## src/rtl/brd_pwm_if.sv

```systemverilog
// Control/readback bundle for the board PWM: control word in, waveform, wrap pulse and status out.
interface brd_pwm_if #(
  parameter int WIDTH = 32
);
  logic [WIDTH-1:0] ctrl_in;
  logic             pwm_out;
  logic             period_tick;
  logic [WIDTH-1:0] status;

  modport master (output ctrl_in, input pwm_out, period_tick, status);
  modport slave  (input ctrl_in, output pwm_out, period_tick, status);
endinterface

```

## src/rtl/brd_pwm.sv

```systemverilog
// Prescaled PWM with shadowed settings that reload only at period wrap (glitch-free updates).
// pwm_out/period_tick are registered (1 cycle after the counter value); status is combinational; no backpressure.
module brd_pwm #(
  parameter int WIDTH = 32
) (
  input  logic     clk,
  input  logic     reset,
  brd_pwm_if.slave bus
);

  logic [7:0] duty_a  = '0;
  logic [7:0] presc_a = '0;
  logic [7:0] top_a   = '0;
  logic       inv_a   = 1'b0;
  logic [7:0] pc      = '0;
  logic [7:0] cnt     = '0;
  logic       running = 1'b0;
  logic       pwm     = 1'b0;
  logic       wrap_q  = 1'b0;

  logic [7:0] ctrl_duty;
  logic [7:0] ctrl_presc;
  logic [7:0] ctrl_top;
  logic       ctrl_en;
  logic       ctrl_inv;
  logic       tick;
  logic       wrap;
  logic       unused_ctrl;

  assign ctrl_duty   = bus.ctrl_in[7:0];
  assign ctrl_presc  = bus.ctrl_in[15:8];
  assign ctrl_top    = bus.ctrl_in[23:16];
  assign ctrl_en     = bus.ctrl_in[24];
  assign ctrl_inv    = bus.ctrl_in[25];
  assign unused_ctrl = ^bus.ctrl_in[WIDTH-1:26];

  assign tick = (pc == presc_a);
  assign wrap = tick && (cnt == top_a);

  always_ff @(posedge clk or posedge reset) begin
    if (reset) begin
      duty_a  <= '0;
      presc_a <= '0;
      top_a   <= '0;
      inv_a   <= 1'b0;
      pc      <= '0;
      cnt     <= '0;
      running <= 1'b0;
      pwm     <= 1'b0;
      wrap_q  <= 1'b0;
    end else if (!ctrl_en) begin
      // Disabled: hold counters at zero and track the control word so enabling starts clean.
      duty_a  <= ctrl_duty;
      presc_a <= ctrl_presc;
      top_a   <= ctrl_top;
      inv_a   <= ctrl_inv;
      pc      <= '0;
      cnt     <= '0;
      running <= 1'b0;
      pwm     <= ctrl_inv;
      wrap_q  <= 1'b0;
    end else begin
      running <= 1'b1;
      pwm     <= (cnt < duty_a) ^ inv_a;
      wrap_q  <= wrap;
      if (tick) begin
        pc <= '0;
        if (wrap) begin
          cnt     <= '0;
          duty_a  <= ctrl_duty;
          presc_a <= ctrl_presc;
          top_a   <= ctrl_top;
          inv_a   <= ctrl_inv;
        end else begin
          cnt <= cnt + 8'd1;
        end
      end else begin
        pc <= pc + 8'd1;
      end
    end
  end

  assign bus.pwm_out     = pwm;
  assign bus.period_tick = wrap_q;
  assign bus.status      = {{(WIDTH-25){1'b0}}, running, top_a, duty_a, cnt};

endmodule

```

## src/flat_wrapper.sv

```systemverilog
// flat-port wrapper written by rule: the top's interface ports become plain ports
module brd_pwm_flat 
#(
  parameter int WIDTH = 32
)
  (clk, reset, bus_ctrl_in, bus_pwm_out, bus_period_tick, bus_status);
  brd_pwm_if #(.WIDTH(WIDTH)) bus_i ();
  input  logic clk;
  input  logic reset;
  input wire logic [$bits(bus_i.ctrl_in)-1:0] bus_ctrl_in;
  output wire logic [$bits(bus_i.pwm_out)-1:0] bus_pwm_out;
  output wire logic [$bits(bus_i.period_tick)-1:0] bus_period_tick;
  output wire logic [$bits(bus_i.status)-1:0] bus_status;
  assign bus_i.ctrl_in = bus_ctrl_in;
  assign bus_pwm_out = bus_i.pwm_out;
  assign bus_period_tick = bus_i.period_tick;
  assign bus_status = bus_i.status;
  brd_pwm #(.WIDTH(WIDTH)) u_core (.clk(clk), .reset(reset), .bus(bus_i));
endmodule
```

## config.mk

```make
export PLATFORM = asap7
export DESIGN_NAME = brd_pwm_flat
export DESIGN_NICKNAME = d
export VERILOG_FILES = /design/src/rtl/brd_pwm_if.sv /design/src/rtl/brd_pwm.sv /design/src/flat_wrapper.sv
export SDC_FILE = /design/constraint.sdc
export NUM_CORES = 1
export LEC_CHECK = 0
export BUFFER_PORTS_ARGS = -buffer_cell BUFx2_ASAP7_75t_R
export CAP_MARGIN = 20
export CORE_ASPECT_RATIO = 1.75
export CORE_UTILIZATION = 55
export CORNER = TC
export CTS_BUF_LIST = BUFx16f_ASAP7_75t_R
export DETAILED_ROUTE_END_ITERATION = 12
export PLACE_DENSITY_LB_ADDON = 0.25
export SLEW_MARGIN = 0
export SYNTH_ARGS = -nofsm -noshare
export SYNTH_HDL_FRONTEND = slang
export SYNTH_SLANG_ARGS = --single-unit
```

## constraint.sdc

```tcl
# times in ps, capacitances in fF
create_clock -name clk -period 790 [get_ports clk]
set_input_delay 39.5 -clock clk [delete_from_list [all_inputs] [get_ports clk]]
set_output_delay 39.5 -clock clk [all_outputs]
set_load 2 [all_outputs]
```

==> impl_metrics.ini, run 1 <==
[worst_setup_path]
worstRegToRegCells = 7
critPathKind = flip-flop to flip-flop
worst-path-buf-inv = 1
cp_cell_sequence = XNOR2x1 -> AND4x1 -> AND5x2 -> AOI21x1 -> BUFx3 -> NAND2x1 -> OA21x2
required_ps = 811
cp_slowest_stage_delay_ps = 90
cp.arrival_ps = 371
crit_path_end_kind = flip-flop
cpMaxStageDelayCell = DFFASRHQNx1
r2r_setup_slack_ps = 440
reg2reg_to = u_core.presc_a[6]$_DFFE_PP0P_
crit_path_start = u_core.cnt[1]$_DFFE_PP0P_
cp_max_fo = 41
setup.worst_path.start_class = flip-flop
cp_top_family = simple AND/OR/NAND/NOR gates
timing.rr.start = u_core.cnt[1]$_DFFE_PP0P_

[drt]
wl_per_cell_um = 1.63
num_vias = 2407
initialDrtViolationCount = 86
drc = 0
vias_per_cell = 5.96
drtPass1Iterations = 2
drtAntennaViolNets = 0
wl_um = 657

[clock_tree]
tritoncts = built
htree_levels = 2
cts-hold-fix-buffers = 0
clock_sinks = 44
cts_buffers = 5
cts_setup_buffers = 0
post_cts_resized = 0
clk_path_buf_depth = 2
cts_root_buf = BUFx16f
clock_latency_ps = 40
clk_pin_slew_ps = 11

[sta]
period_minus_slack_ps = 350
fin_worst_skew_ps = 2.35
setup_viol = 0
setup-tns-final_ps = 0
hold_violations = 0
max_freq_mhz = 2860
fin_crit_sh = 0.443
rsz0062_at_grt = false
whs_ps = 9.02
worst_slew_pin_slew_ps = 200
fin_ws_ps = 440
drv_slew = 0
slew_headroom = 0.376

[synthesis]
yosysSeqAreaShare = 0.472
yosys_warnings = 1
ys_ff_latch = 44
synth_area_per_cell_um2 = 0.150
syn-cell-area_um2 = 35.3
synth_cells = 235
yosysUniqueCellTypes = 33

[finish]
drive_above_1_share = 0.421
final.fill_count = 331
syn_to_final_growth_pct = 24.2
num_antenna_cells = 0
instances_no_fill = 404
stdcell_area_um2 = 43.9
final_nets = 361

[placed_design]
pre_cts_ws_ps = 442
place_congestion = 0.504
hpwl_um = 495
io_buffers = 54
place_area_um2 = 42.1
dp_cells = 396

[power_and_ir_drop]
pwr-share-clk = 0.459
cell_internal_pwr_uw = 110
seqPwrFrac = 0.361
netSwitchingPower_uw = 42.3
p_per_area_nw_per_um2 = 3480
p_leak_uw = 0.0299
ir_drop_mv = 1.47
p_comb_frac = 0.180
swShare = 0.277

[grt]
m4_usage = 0.0261
grt-ovfl-total = 0
grt-busiest-layer = M3
grtUsageTotal = 0.0837
grt_pass1_vias = 2392
m2_usage = 0.146
grtUsagem3 = 0.197
grt_pass1_wl_um = 1080
grt_max_degree = 45

[floorplanning]
die_w_um = 8.06
core-area_um2 = 61.5
die_area_um2 = 102
rows = 38
initial_core_util = 0.574
die_h_um = 12.6
ios = 68

[status]
outcome = finished, final reports clean

[hold_path]
hold_path_end = u_core.running$_DFF_PP0_
min_from = bus_ctrl_in[24]
hold_class = primary input to flip-flop
hold_depth = 1

[flow_run]
drv_cap = 0
flip-flops by register name, indices dropped and copies added (netlist names):
register                count
u_core.bus.period_tick      1
u_core.bus.pwm_out          1
u_core.cnt                  8
u_core.duty_a               8
u_core.inv_a                1
u_core.pc                   8
u_core.presc_a              8
u_core.running              1
u_core.top_a                8
cell families (layout without fill, tap and decap cells):
group,count (synthesis),after routing,share of synthesized area
xor gates and xnor gates,24,24,0.110
AOI/OAI and AO/OA,61,61,0.182
DFF,44,44,0.472
other,2,51,0.00248
buffers and inverters,49,93,0.0838
and+or+nand+nor,55,55,0.150
per-layer routing:
metal / wire [um] / part of all wire
M4: 41 / 0.062
M7: 0 / 0
M6: 0 / 0
M5: 38 / 0.058
M2: 188 / 0.29
M3: 388 / 0.59
power by group through the flow:
stage	sequential (uW)	combinational (uW)	clock, uW
floorplan	55.4	21.8	0
global placement	55.9	27.2	0
detailed placement	55.9	27.4	0
CTS	55.1	27.6	70.7
global route	55.4	29.0	72.7
finish	55.1	27.5	70.1
cells in the final DEF, fill, tap and decap left out, types with 3 or more instances in the layout:
cell,n
BUFx16f,5
OA21x2,28
AND2x2,7
OR3x1,4
TIELOx1,7
TIEHIx1,44
NAND2x1,17
AO21x2,9
BUFx2,54
AND4x1,5
DFFASRHQNx1,44
XNOR2x2,20
AND3x1,11
INVx1,28
OAI21x1,3
AO21x1,11
INVx2,4
OA211x2,3
cell usage after synthesis, drive strengths merged:
cell type / count / area (um^2)
AND2: 8 / 0.758
AND5: 1 / 0.292
NOR3: 1 / 0.160
AOI21: 2 / 0.233
AND3: 11 / 0.962
AO221: 1 / 0.146
OAI21: 3 / 0.350
OAI22: 2 / 0.292
XNOR2: 22 / 3.56
OR3: 4 / 0.350
TIEHI: 1 / 0.0437
TIELO: 1 / 0.0437
OR5: 2 / 0.233
BUF: 19 / 1.62
DFFASRHQN: 44 / 16.7
XOR2: 2 / 0.321
AND4: 5 / 0.510
AO21: 20 / 1.88
INV: 30 / 1.34
AOI211: 1 / 0.175
AO22: 1 / 0.131
OA211: 3 / 0.350
OR4: 2 / 0.204
OR2: 2 / 0.175
NAND2: 17 / 1.49
NOR2: 2 / 0.175
OA21: 28 / 2.86
final cells by class:
| type | count | area, um^2 | share of cell area |
|---|---|---|---|
| Clock inverter | 3 | 0.175 | 0.00399 |
| Clock buffer | 5 | 1.60 | 0.0365 |
| Sequential cell | 44 | 16.7 | 0.380 |
| Multi-Input combinational cell | 140 | 15.6 | 0.355 |
| Tap cell | 76 | 2.22 | 0.0505 |
| Tie cell | 51 | 2.23 | 0.0508 |
| Inverter | 30 | 1.36 | 0.0309 |
| Timing Repair Buffer | 55 | 4.02 | 0.0917 |
worst max path at each step:
stage	slack, ps	to	cells past startpoint
CTS	444	u_core.cnt[4]$_DFFE_PP0P_	6
floorplan	503	u_core.duty_a[2]$_DFFE_PP0P_	7
finish	440	u_core.presc_a[6]$_DFFE_PP0P_	7
detailed placement	442	u_core.cnt[3]$_DFFE_PP0P_	6
global placement	444	u_core.cnt[3]$_DFFE_PP0P_	6
global route	426	u_core.presc_a[6]$_DFFE_PP0P_	7
per-stage QoR:
step,util,power [uW]
6_report,0.714,153
5_1_grt,0.714,157
4_1_cts,0.714,153
3_5_place_dp,0.685,83.4
3_3_place_gp,0.685,83.0
2_1_floorplan,-,77.2
Power figures use the tool's default switching activity.
==> inputs of run 2 (changes only) <==
--- a/config.mk
+++ b/config.mk
@@ -8,7 +8,7 @@
 export BUFFER_PORTS_ARGS = -buffer_cell BUFx2_ASAP7_75t_R
 export CAP_MARGIN = 20
 export CORE_ASPECT_RATIO = 1.75
-export CORE_UTILIZATION = 55
+export CORE_UTILIZATION = 49
 export CORNER = TC
 export CTS_BUF_LIST = BUFx16f_ASAP7_75t_R
 export DETAILED_ROUTE_END_ITERATION = 12
==> constraint.sdc (replaced) <==
# times in ps, capacitances in fF
create_clock -name clk -period 315 [get_ports clk]
set_input_delay 15.75 -clock clk [delete_from_list [all_inputs] [get_ports clk]]
set_output_delay 15.75 -clock clk [all_outputs]
set_load 2 [all_outputs]
==> run 2 against run 1 <==
  * Worst hold slack worse by 7.6 ps
  * Register-to-register slack got worse by 420 ps
  * Critical endpoint is now u_core.presc_a[3]$_DFFE_PP0P_
  * Via count is 1.7% higher
  * Global-route usage down 0.80 points
  * Largest cell class unchanged
  * Sequential cell count unchanged
==> impl_metrics.ini, run 2 (synthesis gave the netlist of run 1 again) <==
[clock_tree]
post_cts_resized = 0
tritoncts = built
clk_pin_slew_ps = 11
cts_setup_buffers = 0
htree_levels = 2
cts_root_buf = BUFx16f
clk_path_buf_depth = 2
clock_sinks = 44
cts-hold-fix-buffers = 9
clock_latency_ps = 41
cts_buffers = 5

[worst_setup_path]
setup.worst_path.start_class = flip-flop
cpMaxStageDelayCell = DFFASRHQNx1
critPathKind = flip-flop to flip-flop
reg2reg_to = u_core.presc_a[3]$_DFFE_PP0P_
cp_cell_sequence = XNOR2x2 -> AND4x1 -> AND2x2 -> AOI21x1 -> BUFx6f -> NAND2x1 -> OA21x2
crit_path_end_kind = flip-flop
cp.arrival_ps = 317
cp_slowest_stage_delay_ps = 77
r2r_setup_slack_ps = 20
required_ps = 337
worst-path-buf-inv = 1
timing.rr.start = u_core.pc[0]$_DFF_PP0_
cp_max_fo = 28
cp_top_family = simple AND/OR/NAND/NOR gates
worstRegToRegCells = 7

[hold_path]
hold_class = primary input to flip-flop
hold_depth = 2
min_from = bus_ctrl_in[25]
hold_path_end = u_core.inv_a$_DFFE_PP0P_

[floorplanning]
ios = 68
die_w_um = 8.42
rows = 41
core-area_um2 = 70.5
initial_core_util = 0.501
die_area_um2 = 111
die_h_um = 13.2

[finish]
drive_above_1_share = 0.450
layout_commonest_cell = BUFx2
syn_to_final_growth_pct = 29.1
fin_util = 0.647
final_nets = 380
most-common-layout-cells = 63 x BUFx2, 44 x DFFASRHQNx1, 44 x TIEHIx1
num_antenna_cells = 0

[power_and_ir_drop]
p_per_area_nw_per_um2 = 8400
p_leak_uw = 0.0322
ir_drop_mv = 3.81

[sta]
rsz0062_at_grt = false
hold_violations = 0
period_minus_slack_ps = 295
slew_headroom = 0.397
setup_viol = 0
fin_crit_sh = 0.937
fin_worst_skew_ps = 2.72
setup-tns-final_ps = 0
worst_slew_pin_slew_ps = 193
drv_slew = 0
max_freq_mhz = 3390

[grt]
m4_usage = 0.0295
grtUsageTotal = 0.0757
grt_pass1_vias = 2392
grt-busiest-layer = M3
grt_pass1_wl_um = 1080
grtUsagem3 = 0.166
grt-ovfl-total = 0
m2_usage = 0.144
grt_max_degree = 45

[drt]
vias_per_cell = 5.71
wl_um = 648
drtAntennaViolNets = 0
initialDrtViolationCount = 31
num_vias = 2449
drtPass1Iterations = 3
wl_per_cell_um = 1.51
drc = 0

[placed_design]
place_congestion = 0.540
hpwl_um = 494
io_buffers = 54

[status]
outcome = finished, final reports clean

[flow_run]
drv_cap = 0
[run 2: cell types whose count changed in the layout (fill, tap and decap cells not counted)]
cell,previous run,this run
BUFx2,54,63
BUFx3,1,10
BUFx6f,0,1
INVx1,28,29
INVx3,1,0
[run 2: worst max-delay path by stage]
stage                     slack [ps]                       endpoint  cells after the start                 startpoint
after floorplan                   28   u_core.duty_a[2]$_DFFE_PP0P_                      7  u_core.cnt[3]$_DFFE_PP0P_
after global placement            26      u_core.cnt[2]$_DFFE_PP0P_                      7     u_core.pc[0]$_DFF_PP0_
after detailed placement          25      u_core.cnt[3]$_DFFE_PP0P_                      6     u_core.pc[0]$_DFF_PP0_
after CTS                         22      u_core.cnt[3]$_DFFE_PP0P_                      6     u_core.pc[0]$_DFF_PP0_
after global routing              15  u_core.presc_a[4]$_DFFE_PP0P_                      7     u_core.pc[0]$_DFF_PP0_
final                             20  u_core.presc_a[3]$_DFFE_PP0P_                      7     u_core.pc[0]$_DFF_PP0_
[run 2: routing by layer]
metal	wire length [um]	share of wire
M2	205	0.32
M3	341	0.53
M4	66	0.10
M5	34	0.052
M6	0	0
M7	0	0
[run 2: metrics by stage]
| step | hold WS (ps) | instances | setup WS (ps) | instance area (um^2) | power, uW |
|---|---|---|---|---|---|
| after floorplan | 5.37 | 284 | 27.8 | 37.5 | 194 |
| after global placement | 29.0 | 412 | 25.8 | 43.2 | 209 |
| after detailed placement | 29.5 | 412 | 24.7 | 43.2 | 210 |
| after CTS | 0.303 | 429 | 21.8 | 45.6 | 387 |
| after global routing | 0.590 | 429 | 14.5 | 45.6 | 395 |
| final | 1.41 | 429 | 19.9 | 45.6 | 383 |
[run 2: worst reg2reg max path: cells and delay by family (launching register included)]
kind                      cells  stage delay (ps)
buffers and inverters         1               33
AOI/OAI and AO/OA             2               40
xor gates and xnor gates      1               38
DFF                           1               77
and+or+nand+nor               3               89
[run 2: power breakdown]
| part | internal (uW) | switching [uW] | total, uW | leakage [uW] |
|---|---|---|---|---|
| Sequential | 129 | 8.44 | 138 | 0.00724 |
| Clock | 111 | 62.5 | 174 | 0.00266 |
| Combinational | 37.6 | 33.9 | 71.5 | 0.0223 |
| Total | 279 | 105 | 383 | 0.0322 |
[run 2: area by class of cell]
class	instances	area, um^2
clock buffers	5	1.60
flip-flops and latches	44	16.7
repair buffers	74	5.61
well taps	82	2.39
multi-input cells	140	15.6
fillers	390	24.9
tie cells	51	2.23
clock inverters	3	0.146
inverters	30	1.36
==> inputs of run 3 (changes only) <==
--- a/config.mk
+++ b/config.mk
@@ -13,6 +13,7 @@
 export CTS_BUF_LIST = BUFx16f_ASAP7_75t_R
 export DETAILED_ROUTE_END_ITERATION = 12
 export PLACE_DENSITY_LB_ADDON = 0.25
+export RECOVER_POWER = 25
 export SLEW_MARGIN = 0
 export SYNTH_ARGS = -nofsm -noshare
 export SYNTH_HDL_FRONTEND = slang
==> run 3 against run 2 <==
  * The run now ends with slew limit unresolved
  * Global-route usage unchanged
  * Die area unchanged
  * Sequential cell count unchanged
  * Clock power about the same
  * Clock skew unchanged
  * Largest cell class unchanged
==> impl_metrics.ini, run 3 (synthesis gave the netlist of run 1 again) <==
[floorplanning]
rows = 41
die_area_um2 = 111
die_w_um = 8.42
initial_core_util = 0.501
die_h_um = 13.2
ios = 68
core-area_um2 = 70.5

[power_and_ir_drop]
pwr-share-clk = 0.454
p_per_area_nw_per_um2 = 8410
cell_internal_pwr_uw = 279
ir_drop_mv = 3.81
netSwitchingPower_uw = 105
swShare = 0.273
p_comb_frac = 0.186
seqPwrFrac = 0.360
p_leak_uw = 0.0322

[clock_tree]
cts-hold-fix-buffers = 9
clock_sinks = 44
clk_pin_slew_ps = 11
clock_latency_ps = 41
htree_levels = 2
cts_setup_buffers = 0
clk_path_buf_depth = 2
tritoncts = built
cts_buffers = 5
post_cts_resized = 0
cts_root_buf = BUFx16f

[sta]
fin_ws_ps = 19.9
fin_crit_sh = 0.937
drv_slew = 45
hold_violations = 0
rsz0062_at_grt = false
period_minus_slack_ps = 295
slew_headroom = -0.151
setup-tns-final_ps = 0
max_freq_mhz = 3390
setup_viol = 0
worst_slew_pin_slew_ps = 368
fin_worst_skew_ps = 2.72

[finish]
multi_input_area_um2 = 15.6
num_antenna_cells = 0
register_area_um2 = 16.7
final_nets = 380
final.fill_count = 389
syn_to_final_growth_pct = 29.1
layout_commonest_cell = BUFx2
most-common-layout-cells = 63 x BUFx2, 44 x DFFASRHQNx1, 44 x TIEHIx1
drive_above_1_share = 0.447

[grt]
grtUsageTotal = 0.0757
grt_pass1_vias = 2392
grt_pass1_wl_um = 1080
grt-ovfl-total = 0
grt_max_degree = 45

[flow_run]
drv_cap = 0

[worst_setup_path]
cp_max_fo = 28
setup.worst_path.start_class = flip-flop
critPathKind = flip-flop to flip-flop
cp.arrival_ps = 317
crit_path_end_kind = flip-flop
required_ps = 337

[drt]
vias_per_cell = 5.71
drtPass1Iterations = 3
wl_per_cell_um = 1.51
initialDrtViolationCount = 31
drtAntennaViolNets = 0
drc = 0
num_vias = 2449
wl_um = 648

[placed_design]
hpwl_um = 494
io_buffers = 54
pre_cts_ws_ps = 24.7
place_congestion = 0.540

[status]
violations = slew limit
outcome = finished, violations left

[hold_path]
hold_class = primary input to flip-flop
-- run 3: cell types whose count changed in the layout (fill, tap and decap cells not counted) --
cell,previous run,this run
INVx1,29,30
INVx2,4,3
-- run 3: final timing paths --
path	from	endpoint	slack, ps	cells past startpoint
setup / recovery	u_core.pc[0]$_DFF_PP0_	u_core.presc_a[3]$_DFFE_PP0P_	20	7
hold / removal	bus_ctrl_in[25]	u_core.inv_a$_DFFE_PP0P_	1	2
setup reg to reg	u_core.pc[0]$_DFF_PP0_	u_core.presc_a[3]$_DFFE_PP0P_	20	7
hold reg to reg	u_core.presc_a[6]$_DFFE_PP0P_	u_core.presc_a[6]$_DFFE_PP0P_	73	2
max in group asynchronous	reset	u_core.top_a[0]$_DFFE_PP0P_	181	2
min in group asynchronous	reset	u_core.running$_DFF_PP0_	70	2
-- run 3: per-stage QoR --
| stage | instances | utilization | hold slack (ps) | area (um^2) | power (uW) |
|---|---|---|---|---|---|
| 3_5_place_dp | 412 | 0.613 | 29.5 | 43.2 | 210 |
| 3_3_place_gp | 412 | 0.613 | 29.0 | 43.2 | 209 |
| 2_1_floorplan | 284 | - | 5.37 | 37.5 | 194 |
| 5_1_grt | 429 | 0.647 | 0.590 | 45.6 | 396 |
| 6_report | 429 | 0.647 | 1.41 | 45.6 | 383 |
| 4_1_cts | 429 | 0.647 | 0.303 | 45.6 | 387 |
-- run 3: cell type report --
| type | count | share of cell area |
|---|---|---|
| clock inverters | 3 | 0.00320 |
| clock buffers | 5 | 0.0352 |
| well taps | 82 | 0.0524 |
| inverters | 30 | 0.0294 |
| multi-input cells | 140 | 0.342 |
| flip-flops and latches | 44 | 0.366 |
| repair buffers | 74 | 0.123 |
| tie cells | 51 | 0.0489 |
-- run 3: power groups by stage --
stage	clock [uW]	combinational [uW]	sequential, uW
detailed placement	0	69.6	140
global placement	0	69.2	140
CTS	177	71.8	138
floorplan	0	54.7	139
finish	174	71.5	138
global route	181	75.4	139
-- run 3: critical path, cell delays in order, from the launching register on --
cell	delay, ps
DFFASRHQNx1	77
XNOR2x2	38
AND4x1	37
AND2x2	31
AOI21x1	17
BUFx6f	33
NAND2x1	17
OA21x2	23
-- run 3: layer usage --
layer / global-route usage / wire (um)
M5: 0.0310 / 34
M4: 0.0295 / 66
M7: 0 / 0
M6: 0 / 0
M3: 0.166 / 341
M2: 0.144 / 205
